[src/rtl/cnt_sched_pkg.sv]
// cnt_sched_pkg: shared types and constants for the counter scheduler.
// This package holds the FSM state encoding, the counter width and the default terminal count.
package cnt_sched_pkg;

    localparam int unsigned         CNT_W        = 8;
    localparam logic [CNT_W-1:0]    TERMINAL_DEF = 8'd255;

    typedef enum logic [1:0] {
        IDLE = 2'd0,
        LOAD = 2'd1,
        RUN  = 2'd2
    } state_e;

endpackage

[src/rtl/rr_arbiter.sv]
// rr_arbiter: combinational round-robin pick.
// It returns the lowest requester index at or after ptr_i, wrapping modulo NREQ.
// The caller owns the pointer register.
module rr_arbiter
    import cnt_sched_pkg::*;
#(
    parameter int unsigned NREQ = 2,
    parameter int unsigned PW   = (NREQ > 1) ? $clog2(NREQ) : 1
) (
    input  logic [NREQ-1:0] req_i,
    input  logic [PW-1:0]   ptr_i,
    output logic [NREQ-1:0] gnt_o,
    output logic [PW-1:0]   win_o
);

    logic          found;
    logic [PW-1:0] idx;

    // Scan from the pointer upward and take the first active request.
    always_comb begin
        gnt_o = '0;
        win_o = '0;
        found = 1'b0;
        idx   = '0;
        for (int unsigned i = 0; i < NREQ; i++) begin
            idx = PW'((32'(ptr_i) + i) % NREQ);
            if (!found && req_i[idx]) begin
                found      = 1'b1;
                gnt_o[idx] = 1'b1;
                win_o      = idx;
            end
        end
    end

endmodule

[src/rtl/cnt_sched.sv]
// cnt_sched: round-robin scheduler that shares one 8-bit loadable counter
// among NREQ requesters. It loads the winner's start value into the counter,
// waits for TERMINAL and then pulses done to the owner.
// When CNT_SCHED_WDOG_EN is defined, a stall watchdog aborts a run whose count
// stops changing for WDOG_CYC cycles. The abort is signalled on err_o.
module cnt_sched
    import cnt_sched_pkg::*;
#(
    parameter int unsigned      NREQ     = 2,
    parameter logic [CNT_W-1:0] TERMINAL = TERMINAL_DEF,
    parameter int unsigned      WDOG_CYC = 16
) (
    input  logic                  clk_i,
    input  logic                  reset_n,
    input  logic [NREQ-1:0]       req_i,
    input  logic [CNT_W*NREQ-1:0] val_i,
    output logic [NREQ-1:0]       gnt_o,
    output logic [NREQ-1:0]       done_o,
    output logic [NREQ-1:0]       err_o,
    output logic                  busy_o,
    output logic                  set_n_o,
    output logic [CNT_W-1:0]      load_o,
    input  logic [CNT_W-1:0]      count_i
);

    localparam int unsigned PW = (NREQ > 1) ? $clog2(NREQ) : 1;

    state_e           state_q, state_d;
    logic [NREQ-1:0]  gnt_q, gnt_d;
    logic [NREQ-1:0]  done_q, done_d;
    logic             busy_q, busy_d;
    logic             set_n_q, set_n_d;
    logic [CNT_W-1:0] load_q, load_d;
    logic [PW-1:0]    owner_q, owner_d;
    logic [PW-1:0]    ptr_q, ptr_d;

    logic [NREQ-1:0]  arb_gnt;
    logic [PW-1:0]    arb_win;
    logic [CNT_W-1:0] val_a [NREQ];

    for (genvar g = 0; g < NREQ; g++) begin : g_val
        assign val_a[g] = val_i[g*CNT_W +: CNT_W];
    end

    rr_arbiter #(
        .NREQ (NREQ),
        .PW   (PW)
    ) u_arb (
        .req_i (req_i),
        .ptr_i (ptr_q),
        .gnt_o (arb_gnt),
        .win_o (arb_win)
    );

`ifdef CNT_SCHED_WDOG_EN
    localparam int unsigned SW = $clog2(WDOG_CYC + 1);

    logic [SW-1:0]    stall_q, stall_d;
    logic [CNT_W-1:0] prev_q;
    logic [NREQ-1:0]  err_q, err_d;
`endif

    // Next-state and registered-output logic for the IDLE/LOAD/RUN sequence.
    always_comb begin
        state_d = state_q;
        gnt_d   = '0;
        done_d  = '0;
        set_n_d = 1'b1;
        load_d  = load_q;
        owner_d = owner_q;
        ptr_d   = ptr_q;
`ifdef CNT_SCHED_WDOG_EN
        err_d   = '0;
        stall_d = '0;
`endif
        case (state_q)
            IDLE: begin
                if (|req_i) begin
                    owner_d = arb_win;
                    load_d  = val_a[arb_win];
                    gnt_d   = arb_gnt;
                    set_n_d = 1'b0;
                    state_d = LOAD;
                end
            end
            LOAD: begin
                ptr_d   = (owner_q == PW'(NREQ - 1)) ? '0 : owner_q + 1'b1;
                state_d = RUN;
            end
            RUN: begin
`ifdef CNT_SCHED_WDOG_EN
                stall_d = (count_i == prev_q) ? stall_q + 1'b1 : '0;
`endif
                if (count_i == TERMINAL) begin
                    done_d[owner_q] = 1'b1;
                    state_d         = IDLE;
                end
`ifdef CNT_SCHED_WDOG_EN
                else if (stall_d == SW'(WDOG_CYC)) begin
                    err_d[owner_q] = 1'b1;
                    state_d        = IDLE;
                end
`endif
            end
            default: state_d = IDLE;
        endcase
        busy_d = (state_d != IDLE);
    end

    // State and output registers.
    always_ff @(posedge clk_i or negedge reset_n) begin
        if (!reset_n) begin
            state_q <= IDLE;
            gnt_q   <= '0;
            done_q  <= '0;
            busy_q  <= 1'b0;
            set_n_q <= 1'b1;
            load_q  <= '0;
            owner_q <= '0;
            ptr_q   <= '0;
        end else begin
            state_q <= state_d;
            gnt_q   <= gnt_d;
            done_q  <= done_d;
            busy_q  <= busy_d;
            set_n_q <= set_n_d;
            load_q  <= load_d;
            owner_q <= owner_d;
            ptr_q   <= ptr_d;
        end
    end

`ifdef CNT_SCHED_WDOG_EN
    // Stall watchdog registers. prev_q tracks every cycle so the first RUN cycle compares against the count seen during LOAD.
    always_ff @(posedge clk_i or negedge reset_n) begin
        if (!reset_n) begin
            stall_q <= '0;
            prev_q  <= '0;
            err_q   <= '0;
        end else begin
            stall_q <= stall_d;
            prev_q  <= count_i;
            err_q   <= err_d;
        end
    end

    assign err_o = err_q;
`else
    assign err_o = '0;
`endif

    assign gnt_o   = gnt_q;
    assign done_o  = done_q;
    assign busy_o  = busy_q;
    assign set_n_o = set_n_q;
    assign load_o  = load_q;

endmodule
[config.mk]
export PLATFORM = ihp-sg13g2
export DESIGN_NAME = cnt_sched
export DESIGN_NICKNAME = d
export VERILOG_FILES = /design/src/rtl/cnt_sched_pkg.sv /design/src/rtl/rr_arbiter.sv /design/src/rtl/cnt_sched.sv
export SDC_FILE = /design/constraint.sdc
export NUM_CORES = 1
export LEC_CHECK = 0
export ABC_AREA = 1
export ABC_CLOCK_PERIOD_IN_PS = 1000
export BUFFER_PORTS_ARGS = -buffer_cell sg13g2_buf_2
export CELL_PAD_IN_SITES_DETAIL_PLACEMENT = 1
export CELL_PAD_IN_SITES_GLOBAL_PLACEMENT = 2
export CORE_MARGIN = 20
export CORE_UTILIZATION = 28
export DETAILED_ROUTE_END_ITERATION = 8
export GPL_ROUTABILITY_DRIVEN = 0
export HOLD_SLACK_MARGIN = 0.05
export PLACE_DENSITY = 0.79
export SLEW_MARGIN = 30
export SYNTH_ARGS = -nofsm -noshare
export SYNTH_HDL_FRONTEND = slang
export SYNTH_HIERARCHICAL = 1
export SYNTH_SLANG_ARGS = --single-unit
[constraint.sdc]
create_clock -name clk_i -period 1 [get_ports clk_i]
set_input_delay 0.2 -clock clk_i [delete_from_list [all_inputs] [get_ports clk_i]]
set_output_delay 0.2 -clock clk_i [all_outputs]
set_load 0.05 [all_outputs]
==> metrics.md, run 1 <==
| Metric | Value |
|---|---|
| Status | finished, final reports clean |
| Initial antenna violation count | 0 |
| Layout fillers | 422 |
| Row cnt | 19 |
| Delay-heaviest family, CP | simple AND/OR/NAND/NOR gates |
| Routed wl Metal4 | 13 µm |
| Critical path peak fanout | 8 |
| Final Hold Viols | 0 |
| Slowest stage delay, CP | 190 ps |
| ANT nets after route | 0 |
| Leading area contributor after synthesis | dfrbpq_1 |
| Post-Syn Instances | 106 |
| Syn. warnings | 4 |
| Setup violations, final | 0 |
| Post-synth design cell area | around 1600 µm² |
| Max clock buf depth | 2 |
| CTS Hold Buffers Added | 0 |
| DR WL Metal3 | 1.73 mm |
| Root Buffer Master | buf_4 |
| Number of I/O port buffers | 41 |
| CP endpoint kind | flip-flop |
| GRT Residual Overflow | 0 |
| Via count | 758 |
| Core area | 5380 µm² |
| Synth Register Bits | 18 |
| Post-layout instance area | 2010 µm² |
| Clock latency on the worst-skew pair | 180 ps |
| Min Tclk post-route | 885 ps |
| Clk_skew | 2.35 ps |
| GRT Overall Usage | 3.73% |
| Core Util, Final | 37.4% |
| Num Clock Sinks | 18 |
| Syn Area/Cell | about 15 µm² |
| Top cell by count, worst path | nand2_1 |
| Least-Margin Pin Slew | 230 ps |
| Max cap viols | 0 |
| Power Dens Cells | 1370 nW/µm² |
| Tap Cells | 0 |
| CTS Buf Count | 5 |
| Vias in the first global route | 793 |
| Final wirelength | 3.48 mm |
| Slew margin rel. | 90.8% |
| Pleak | 203 nW |
| Avg WL per Cell | between 20 and 25 µm |
| Count leader, synth | nand2_1 |
| Sum Neg Setup Slack | 0 ps |
| RSZ-0062 raised after global routing | false |
| Tot Pwr | approximately 0.0028 W |
| Critical Path Start Type | flip-flop |
| TritonCTS clock tree | built |
| Metal2 wire length | 1.73 mm |
| Crit-path slowest cell | dfrbpq_1 |
| Worst min path class | input port to async pin |
| Area share of the largest cell type after synthesis | 55.6% |
| Share of layout cells above drive strength 1 | 34.8% |
| Drt first pass iters | 3 |
| Area grow syn2layout | 27.0% |
| Post-synthesis sequential area ratio | 55.6% |
| Max Slew Vio Count | 0 |
| Peak Freq | 1130 MHz |
| Diode count | 0 |
| Post-CTS Resized | 0 |
| DRT iter0 DRCs | 12 |
| Synth area leaders | dfrbpq_1 (56%), nand2_1 (13%), o21ai_1 (10%) |
| NumNets Final | 183 |
| DRC viols | 0 |
| CTS H-tree depth | 2 |
| Multi-input gate area | 483 µm² |
| Finished Layout Cells | roughly 160 |
| Predominant post-synthesis flop cell | dfrbpq_1 |
| DIE AREA | 13,300 µm² |
| CP bufs+invs | 1 |
| Post-synth top cells | nand2_1 (28), inv_1 (19), dfrbpq_1 (18), o21ai_1 (18), nor2_1 (6) |
| Placed cell count | between 100 and 150 |
| Worst EP required | 1050 ps |
| Post-placement cell area | just under 2000 µm² |
| Clock transition at the registers of the reported paths | ~40 ps |
| First-pass GRT wire length | 5.32 mm |
| Critical-path cell list | nand2_1, nand2_1, buf_2, o21ai_1, nand2_1, o21ai_1 |
| Critical path type | flip-flop to flip-flop |
| Reg2reg setup slack | 120 ps |
| Netlist cell types | 17 |
| Die H | 115 µm |
| Tcrit/Tclk final | 88.5% |
| WP data arrival | 930 ps |
| Post-CTS setup buffers | 0 |
| Top Metal Used | Metal4 |
| I/O pin total | 44 |
| Max VDD drop | 4.39 mV |
| Pins over their fanout limit | 0 |
| Initial Utilization | just under 30% |
| Largest net degree at the start of global routing | 9 |
| FF+latch area | 882 µm² |
| Dpl hpwl | 3.03 mm |
| Vias/cell | 4.89 |
| DIE WIDTH | 115 µm |
[stage by stage]
stage	setup WS (ps)	hold WS, ps
global placement	44.2	269
floorplan	211	246
CTS	117	249
global route	18.0	248
finish	115	249
detailed placement	10.3	274
[metal layers]
layer,track usage (%),up-vias
Metal3,6.64,2
Metal2,8.50,331
Metal4,0,0
Metal1,-,425
Metal5,0,-
[cell type report]
class                      count  area share, %
sequential                    18           43.8
clock buffer                   5           3.60
clock inverter                 2          0.541
timing repair buffer          48           21.4
tie                            2          0.721
multi-input combinational     59           24.0
inverter                      21           6.04
[state kept, by name (all words and copies together) (netlist names)]
signal,flops
gnt_o,2
set_n_o,1
busy_o,1
done_o,2
load_o,8
state_q,2
ptr_q,1
owner_q,1
[cells in the final DEF (no fill, tap or decap)]
cell type,instances
buf_2,45
nand2_2,1
nor2_1,6
buf_4,5
tielo,2
nor2b_1,2
inv_1,21
dfrbpq_1,18
nor3_2,1
inv_2,1
o21ai_1,18
a21oi_1,1
inv_4,1
nand2_1,28
buf_1,3
nand3_1,2
[worst paths after layout]
kind                       startpoint        end  cells after the start
max                             ptr_q  load_o[4]                      6
min                           reset_n  load_o[6]                      1
max reg2reg                     ptr_q  load_o[4]                      6
min reg2reg                   owner_q  done_o[0]                      1
max in group asynchronous     reset_n  done_o[1]                      2
min in group clk_i           req_i[0]   gnt_o[0]                      4
[report_power, final]
part           switching, W  internal, W  total, W
registers         0.0000904      0.00138   0.00147
clock network      0.000157     0.000189  0.000346
logic              0.000656     0.000291  0.000946
total              0.000903      0.00186   0.00276
[cell families (layout without fill, tap and decap cells)]
group	count (synthesis)	after routing	share of synthesized area [%]
simple gates	40	40	19.6
buf+inv	28	76	13.5
compound gates	19	19	10.9
flops	18	18	55.6
other cells	1	2	0.458
(Power assumes the default switching activity.)
==> run 2: changes to the inputs <==
--- a/config.mk
+++ b/config.mk
@@ -11,11 +11,13 @@
 export CELL_PAD_IN_SITES_DETAIL_PLACEMENT = 1
 export CELL_PAD_IN_SITES_GLOBAL_PLACEMENT = 2
 export CORE_MARGIN = 20
-export CORE_UTILIZATION = 28
+export CORE_UTILIZATION = 29
+export CTS_BUF_LIST = sg13g2_buf_2
+export CTS_CLUSTER_SIZE = 5
 export DETAILED_ROUTE_END_ITERATION = 8
 export GPL_ROUTABILITY_DRIVEN = 0
 export HOLD_SLACK_MARGIN = 0.05
-export PLACE_DENSITY = 0.79
+export PLACE_DENSITY = 0.81
 export SLEW_MARGIN = 30
 export SYNTH_ARGS = -nofsm -noshare
 export SYNTH_HDL_FRONTEND = slang
==> run 2 against run 1 <==
Clock skew grew 1.9 ps. Setup slack worse by 0.61 ps. Hold slack got worse by 35 ps. Global-route usage hardly changed. Cell count unchanged. Routed wire length fell by 4.3%. Via count is 2.2% lower. Critical path depth did not move. Combinational power fell by 0.5%. Core utilization up 2.2 points. Final area shrank 1.5%.
==> metrics.md, run 2 (synthesis gave the netlist of run 1 again) <==
| Metric | Value |
|---|---|
| Status | finished, final reports clean (unchanged) |
| Critical path peak fanout | 8 (unchanged) |
| Initial Utilization | 31.7% (was 29.5%) |
| Tcrit/Tclk final | 88.6% (was 88.5%) |
| Clk_skew | 4.27 ps (was 2.35 ps) |
| Sw Share | 33.6% (was 32.7%) |
| Slew margin rel. | 91.0% (was 90.8%) |
| Cell internal pwr | 0.00176 W (was 0.00186 W) |
| Root Buffer Master | buf_2 (was buf_4) |
| RSZ-0062 raised after global routing | false (unchanged) |
| Critical Path Start Type | flip-flop (unchanged) |
| CTS Buf Count | 5 (unchanged) |
| Pleak | 180 nW (was 203 nW) |
| Area grow syn2layout | 25.1% (was 27.0%) |
| Share of layout cells above drive strength 1 | 33.5% (was 34.8%) |
| Dpl hpwl | 2.84 mm (was 3.03 mm) |
| Num Clock Sinks | 18 (unchanged) |
| Diode count | 0 (unchanged) |
| CTS H-tree depth | 2 (unchanged) |
| GRT Overall Usage | 3.74% (was 3.73%) |
| Tap Cells | 0 (unchanged) |
| NumNets Final | 183 (unchanged) |
| Switching Power | 0.000894 W (was 0.000903 W) |
| Setup violations, final | 0 (unchanged) |
| Reg2reg setup slack | 110 ps (was 120 ps) |
| Fraction of power consumed by combinational cells | 35.4% (was 34.3%) |
| R2R Path End | load_o[5] (was load_o[4]) |
| DIE WIDTH | 114 µm (was 115 µm) |
| Final Hold Viols | 0 (unchanged) |
| Post-CTS Resized | 0 (unchanged) |
| Register share of total power | 55.0% (was 53.2%) |
| Critical Path Start | ptr_q (unchanged) |
| TritonCTS clock tree | built (unchanged) |
| Die H | 114 µm (was 115 µm) |
| Number of flip-flops in the largest register | 8 (unchanged) |
| Initial antenna violation count | 0 (unchanged) |
| GRT Residual Overflow | 0 (unchanged) |
| Via count | 741 (was 758) |
| WP data arrival | 940 ps (was 930 ps) |
| First-pass GRT wire length | 4.98 mm (was 5.32 mm) |
| Number of I/O port buffers | 41 (unchanged) |
| Clock transition at the registers of the reported paths | 60 ps (was 40 ps) |
| ANT nets after route | 0 (unchanged) |
| DIE AREA | 13,000 µm² (was 13,300 µm²) |
| Core area | 5000 µm² (was 5380 µm²) |
| I/O pin total | 44 (unchanged) |
| Critical path destination | load_o[5] (was load_o[4]) |
| Worst min path class | input port to async pin (unchanged) |
| Peak Freq | 1130 MHz (about the same) |
| Min Tclk post-route | 886 ps (was 885 ps) |
| Least-Margin Pin Slew | 225 ps (was 230 ps) |
| Post-CTS setup buffers | 0 (unchanged) |
| Critical path type | flip-flop to flip-flop (unchanged) |
| Vias in the first global route | 798 (was 793) |
| Clock power share | 9.7% (was 12.5%) |
| Fin Hold WS | 215 ps (was 249 ps) |
| CP endpoint kind | flip-flop (unchanged) |
| Largest net degree at the start of global routing | 9 (unchanged) |
| Most frequent cells in the layout | buf_2 (48), nand2_1 (28), inv_1 (21), o21ai_1 (18), dfrbpq_1 (18) (was buf_2 (45), nand2_1 (28), inv_1 (21), o21ai_1 (18), dfrbpq_1 (18)) |
| Max VDD drop | 7.18 mV (was 4.39 mV) |
| Final wirelength | 3.33 mm (was 3.48 mm) |
| CTS Hold Buffers Added | 0 (unchanged) |
| Pins over their fanout limit | 0 (unchanged) |
| Row cnt | 18 (was 19) |
| Clock latency on the worst-skew pair | 190 ps (was 180 ps) |
| Vias/cell | 4.78 (was 4.89) |
| Max clock buf depth | 2 (unchanged) |
| Power Dens Cells | 1340 nW/µm² (was 1370 nW/µm²) |
| Sum Neg Setup Slack | 0 ps (unchanged) |
| Max Slew Vio Count | 0 (unchanged) |
| DRT iter0 DRCs | 35 (was 12) |
| Worst Reg2Reg Path Length in Cells | 6 (unchanged) |
| DRC viols | 0 (unchanged) |
| Drt first pass iters | 4 (was 3) |
| Max cap viols | 0 (unchanged) |
| Critical register-to-register path startpoint | ptr_q (unchanged) |
| Avg WL per Cell | 21.5 µm (was 22.5 µm) |
| Commonest non-fill, non-tap cell in the layout | buf_2 (unchanged) |
| Worst EP required | 1060 ps (was 1050 ps) |
## run 2: critical path, cell delays in order, from the launching register on
cell	delay, ps
dfrbpq_1	200
nand2_1	40
nand2_1	140
buf_2	150
o21ai_1	100
nand2_1	70
o21ai_1	50
## run 2: layer usage
layer,up-vias,routed length [µm],track usage [%]
Metal1,425,-,-
Metal2,316,1810,9.50
Metal3,0,1520,5.91
Metal4,0,0,0
Metal5,-,0,0
## run 2: per-stage QoR
step / power, W / instances / area (µm²) / setup slack (ps) / util, %
2_1_floorplan: 0.00218 / 107 / 1590 / 211 / -
3_3_place_gp: 0.00242 / 148 / 1930 / 38.4 / 38.6
3_5_place_dp: 0.00244 / 148 / 1930 / 14.4 / 38.6
4_1_cts: 0.00269 / 155 / 1980 / 96.1 / 39.7
5_1_grt: 0.00281 / 155 / 1980 / 9.25 / 39.7
6_report: 0.00266 / 155 / 1980 / 114 / 39.7
## run 2: worst min-delay path by stage
stage | endpoint | slack [ps] | depth (start not counted)
2_1_floorplan | done_o[0] | 250 | 1
4_1_cts | ptr_q | 210 | 1
5_1_grt | ptr_q | 190 | 1
3_3_place_gp | done_o[0] | 270 | 1
3_5_place_dp | done_o[0] | 280 | 1
6_report | gnt_o[0] | 210 | 1
## run 2: cell type report
type | count | area, µm²
fillers | 388 | 3010
flip-flops and latches | 18 | 882
multi-input cells | 59 | 483
repair buffers | 48 | 426
inverters | 21 | 122
clock buffers | 5 | 45.4
tie cells | 2 | 14.5
clock inverters | 2 | 10.9
## run 2: power by group through the flow
stage,combinational [W],sequential (W),clock [W]
CTS,0.000960,0.00147,0.000268
finish,0.000941,0.00146,0.000257
global placement,0.000946,0.00147,0
detailed placement,0.000962,0.00148,0
floorplan,0.000415,0.00177,0
global route,0.00103,0.00148,0.000295
==> run 3: changes to the inputs <==
--- a/config.mk
+++ b/config.mk
@@ -5,19 +5,19 @@
 export SDC_FILE = /design/constraint.sdc
 export NUM_CORES = 1
 export LEC_CHECK = 0
-export ABC_AREA = 1
 export ABC_CLOCK_PERIOD_IN_PS = 1000
 export BUFFER_PORTS_ARGS = -buffer_cell sg13g2_buf_2
 export CELL_PAD_IN_SITES_DETAIL_PLACEMENT = 1
 export CELL_PAD_IN_SITES_GLOBAL_PLACEMENT = 2
 export CORE_MARGIN = 20
-export CORE_UTILIZATION = 29
+export CORE_UTILIZATION = 31
 export CTS_BUF_LIST = sg13g2_buf_2
 export CTS_CLUSTER_SIZE = 5
 export DETAILED_ROUTE_END_ITERATION = 8
 export GPL_ROUTABILITY_DRIVEN = 0
 export HOLD_SLACK_MARGIN = 0.05
 export PLACE_DENSITY = 0.81
+export RECOVER_POWER = 100
 export SLEW_MARGIN = 30
 export SYNTH_ARGS = -nofsm -noshare
 export SYNTH_HDL_FRONTEND = slang
==> run 3 against run 2 <==
First-iteration DRC count decreased by 20%. Synthesized cell count decreased by 41%. Synthesized area decreased by 7.9%. Combinational power increased by 7%. Clock power increased by 3%. Setup slack got worse by 52 ps. Routed wire length decreased by 3.8%. Sequential power about the same. Global-route usage increased by 0.25 points. Sequential cell count unchanged. Register-to-register slack got worse by 50 ps. Hold slack improved by 21 ps. Largest power group unchanged.
==> metrics.md, run 3 <==
| Metric | Value |
|---|---|
| Post-layout instance area | 1880 µm² (was 1980 µm²) |
| I/O pin total | 44 (unchanged) |
| Leading area contributor after synthesis | dfrbpq_1 (unchanged) |
| Min Tclk post-route | 937 ps (was 886 ps) |
| Die H | 109 µm (was 114 µm) |
| Core area | 4380 µm² (was 5000 µm²) |
| Peak Freq | 1070 MHz (was 1130 MHz) |
| Metal2 wire length | 1.73 mm (was 1.81 mm) |
| CTS Buf Count | 5 (unchanged) |
| Slew margin rel. | 90.9% (was 91.0%) |
| Max Slew Vio Count | 0 (unchanged) |
| Layout fillers | 311 (was 388) |
| GRT Overall Usage | 3.99% (was 3.74%) |
| Pleak | 155 nW (was 180 nW) |
| Initial antenna violation count | 0 (unchanged) |
| Post-CTS setup buffers | 0 (unchanged) |
| Setup violations, final | 0 (unchanged) |
| Worst EP required | 1080 ps (was 1060 ps) |
| Slowest stage delay, CP | 210 ps (was 200 ps) |
| Syn. warnings | 4 (unchanged) |
| Tcrit/Tclk final | 93.7% (was 88.6%) |
| Root Buffer Master | buf_2 (unchanged) |
| Most frequent cells in the layout | buf_2 (31), dfrbpq_1 (18), buf_1 (18), mux2_1 (14), inv_1 (5) (was buf_2 (48), nand2_1 (28), inv_1 (21), o21ai_1 (18), dfrbpq_1 (18)) |
| Netlist cell types | 19 (was 17) |
| Vias in the first global route | 704 (was 798) |
| TritonCTS clock tree | built (unchanged) |
| WP data arrival | 1010 ps (was 940 ps) |
| Synth area leaders | dfrbpq_1 (60%), mux2_1 (17%), mux2_2 (4.1%) (was dfrbpq_1 (56%), nand2_1 (13%), o21ai_1 (10%)) |
| Final Hold Viols | 0 (unchanged) |
| DIE AREA | 11,800 µm² (was 13,000 µm²) |
| DRT iter0 DRCs | 28 (was 35) |
| Critical path peak fanout | 8 (unchanged) |
| Via count | 601 (was 741) |
| GRT Residual Overflow | 0 (unchanged) |
| Initial Utilization | 33.3% (was 31.7%) |
| CTS H-tree depth | 2 (unchanged) |
| Vias/cell | 5.37 (was 4.78) |
| Num Clock Sinks | 18 (unchanged) |
| Max VDD drop | 10.8 mV (was 7.18 mV) |
| Max clock buf depth | 2 (unchanged) |
| Delay-heaviest family, CP | multiplexers (was simple AND/OR/NAND/NOR gates) |
| Pins over their fanout limit | 0 (unchanged) |
| Dpl hpwl | 2.73 mm (was 2.84 mm) |
| Post-synthesis sequential area ratio | 60.4% (was 55.6%) |
| Syn Area/Cell | 23.2 µm² (was 15.0 µm²) |
| Post-synth top cells | dfrbpq_1 (18), mux2_1 (14), and2_1 (4) (was nand2_1 (28), inv_1 (19), dfrbpq_1 (18), o21ai_1 (18), nor2_1 (6)) |
| Avg WL per Cell | 28.6 µm (was 21.5 µm) |
| Least-Margin Pin Slew | 227 ps (was 225 ps) |
| Number of flip-flops in the largest register | 8 (unchanged) |
| Post-synth design cell area | 1460 µm² (was 1590 µm²) |
| Critical path type | flip-flop to flip-flop (unchanged) |
| First-pass GRT wire length | 4.92 mm (was 4.98 mm) |
| Clk_skew | 4.98 ps (was 4.27 ps) |
| Clock transition at the registers of the reported paths | 60 ps (about the same) |
| Count leader, synth | dfrbpq_1 (was nand2_1) |
| Number of I/O port buffers | 41 (unchanged) |
| CTS Hold Buffers Added | 0 (unchanged) |
| NumNets Final | 140 (was 183) |
| Post-Syn Instances | 63 (was 106) |
| Crit-path slowest cell | dfrbpq_1 (unchanged) |
| Status | finished, final reports clean (unchanged) |
| ANT nets after route | 0 (unchanged) |
| Tap Cells | 0 (unchanged) |
| Routed wl Metal4 | 0 µm (unchanged) |
| Area grow syn2layout | 28.4% (was 25.1%) |
| Diode count | 0 (unchanged) |
| Power Dens Cells | 1470 nW/µm² (was 1340 nW/µm²) |
| Critical-path cell list | nand2b_1, and2_1, buf_8, mux2_1, mux2_2 (was nand2_1, nand2_1, buf_2, o21ai_1, nand2_1, o21ai_1) |
| Synth Register Bits | 18 (unchanged) |
| Max cap viols | 0 (unchanged) |
| Post-CTS Resized | 0 (unchanged) |
| CP bufs+invs | 1 (unchanged) |
| Commonest non-fill, non-tap cell in the layout | buf_2 (unchanged) |
| RSZ-0062 raised after global routing | false (unchanged) |
| Row cnt | 17 (was 18) |
| Clock latency on the worst-skew pair | 190 ps (about the same) |
| Critical Path Start Type | flip-flop (unchanged) |
| Final wirelength | 3.21 mm (was 3.33 mm) |
| DR WL Metal3 | 1.48 mm (was 1.52 mm) |
| Share of layout cells above drive strength 1 | 33.0% (was 33.5%) |
| Sum Neg Setup Slack | 0 ps (unchanged) |
| DIE WIDTH | 109 µm (was 114 µm) |
| Largest net degree at the start of global routing | 9 (unchanged) |
| Drt first pass iters | 3 (was 4) |
| Predominant post-synthesis flop cell | dfrbpq_1 (unchanged) |
| Area share of the largest cell type after synthesis | 60.4% (was 55.6%) |
| Worst min path class | input port to flip-flop (was input port to async pin) |
| DRC viols | 0 (unchanged) |
| Post-placement cell area | 1860 µm² (was 1930 µm²) |
| CP endpoint kind | flip-flop (unchanged) |
-- run 3: changes by cell type after synthesis, moves of 3 or more --
cell     previous run  this run
o21ai_1            18         2
nor2_1              6         0
mux2_1              0        14
nand2_1            28         2
and2_1              0         4
inv_1              19         3
mux2_2              0         3
-- run 3: area by class of cell --
type,instances,area [µm²],share of cell area [%]
Multi-Input combinational cell,36,494,26.3
Inverter,3,16.3,0.870
Clock inverter,2,10.9,0.580
Tie cell,2,14.5,0.774
Sequential cell,18,882,47.0
Clock buffer,5,45.4,2.42
Timing Repair Buffer,46,414,22.1
-- run 3: tightest hold or removal path: stages --
cell	delay, ps
buf_2	70
a21oi_1	70
and2_1	60
-- run 3: where the power goes --
part           switching (W)  internal (W)  total (W)
Clock               0.000159      0.000105   0.000264
Combinational       0.000599      0.000411    0.00101
Sequential          0.000101       0.00138    0.00149
Total               0.000858       0.00190    0.00276
-- run 3: per-stage QoR --
| stage | utilization (%) | std cells | hold WS (ps) | setup WS, ps | power [W] |
|---|---|---|---|---|---|
| 6_report | 42.8 | 112 | 236 | 62.9 | 0.00276 |
| 5_1_grt | 42.8 | 112 | 230 | 12.8 | 0.00290 |
| 4_1_cts | 43.7 | 112 | 226 | 50.8 | 0.00286 |
| 3_5_place_dp | 42.4 | 105 | 280 | 16.7 | 0.00259 |
| 3_3_place_gp | 42.4 | 105 | 276 | 59.6 | 0.00257 |
| 2_1_floorplan | - | 64 | 251 | 123 | 0.00227 |
-- run 3: final timing paths --
check	from	to	slack (ps)	cells after the start
setup reg to reg	ptr_q	load_o[0]	60	5
hold reg to reg	owner_q	done_o[0]	290	1
min in group asynchronous	reset_n	busy_o	310	1
setup / recovery	ptr_q	load_o[0]	60	5
max in group asynchronous	reset_n	load_o[7]	390	2
hold / removal	req_i[1]	gnt_o[0]	240	3
-- run 3: logic make-up after synthesis --
logic type	count (synthesis)	share of synthesized area (%)
simple gates	16	10.9
compound gates	3	1.86
flops	18	60.4
buf+inv	8	4.84
other cells	1	0.497
mux	17	21.5
-- run 3: metal layers --
metal   vias up  part of all wire, %  GRT usage, %
Metal1      322                    -             -
Metal2      279                   54          9.77
Metal3        0                   46          6.57
Metal4        0                    0             0
Metal5        -                    0             0
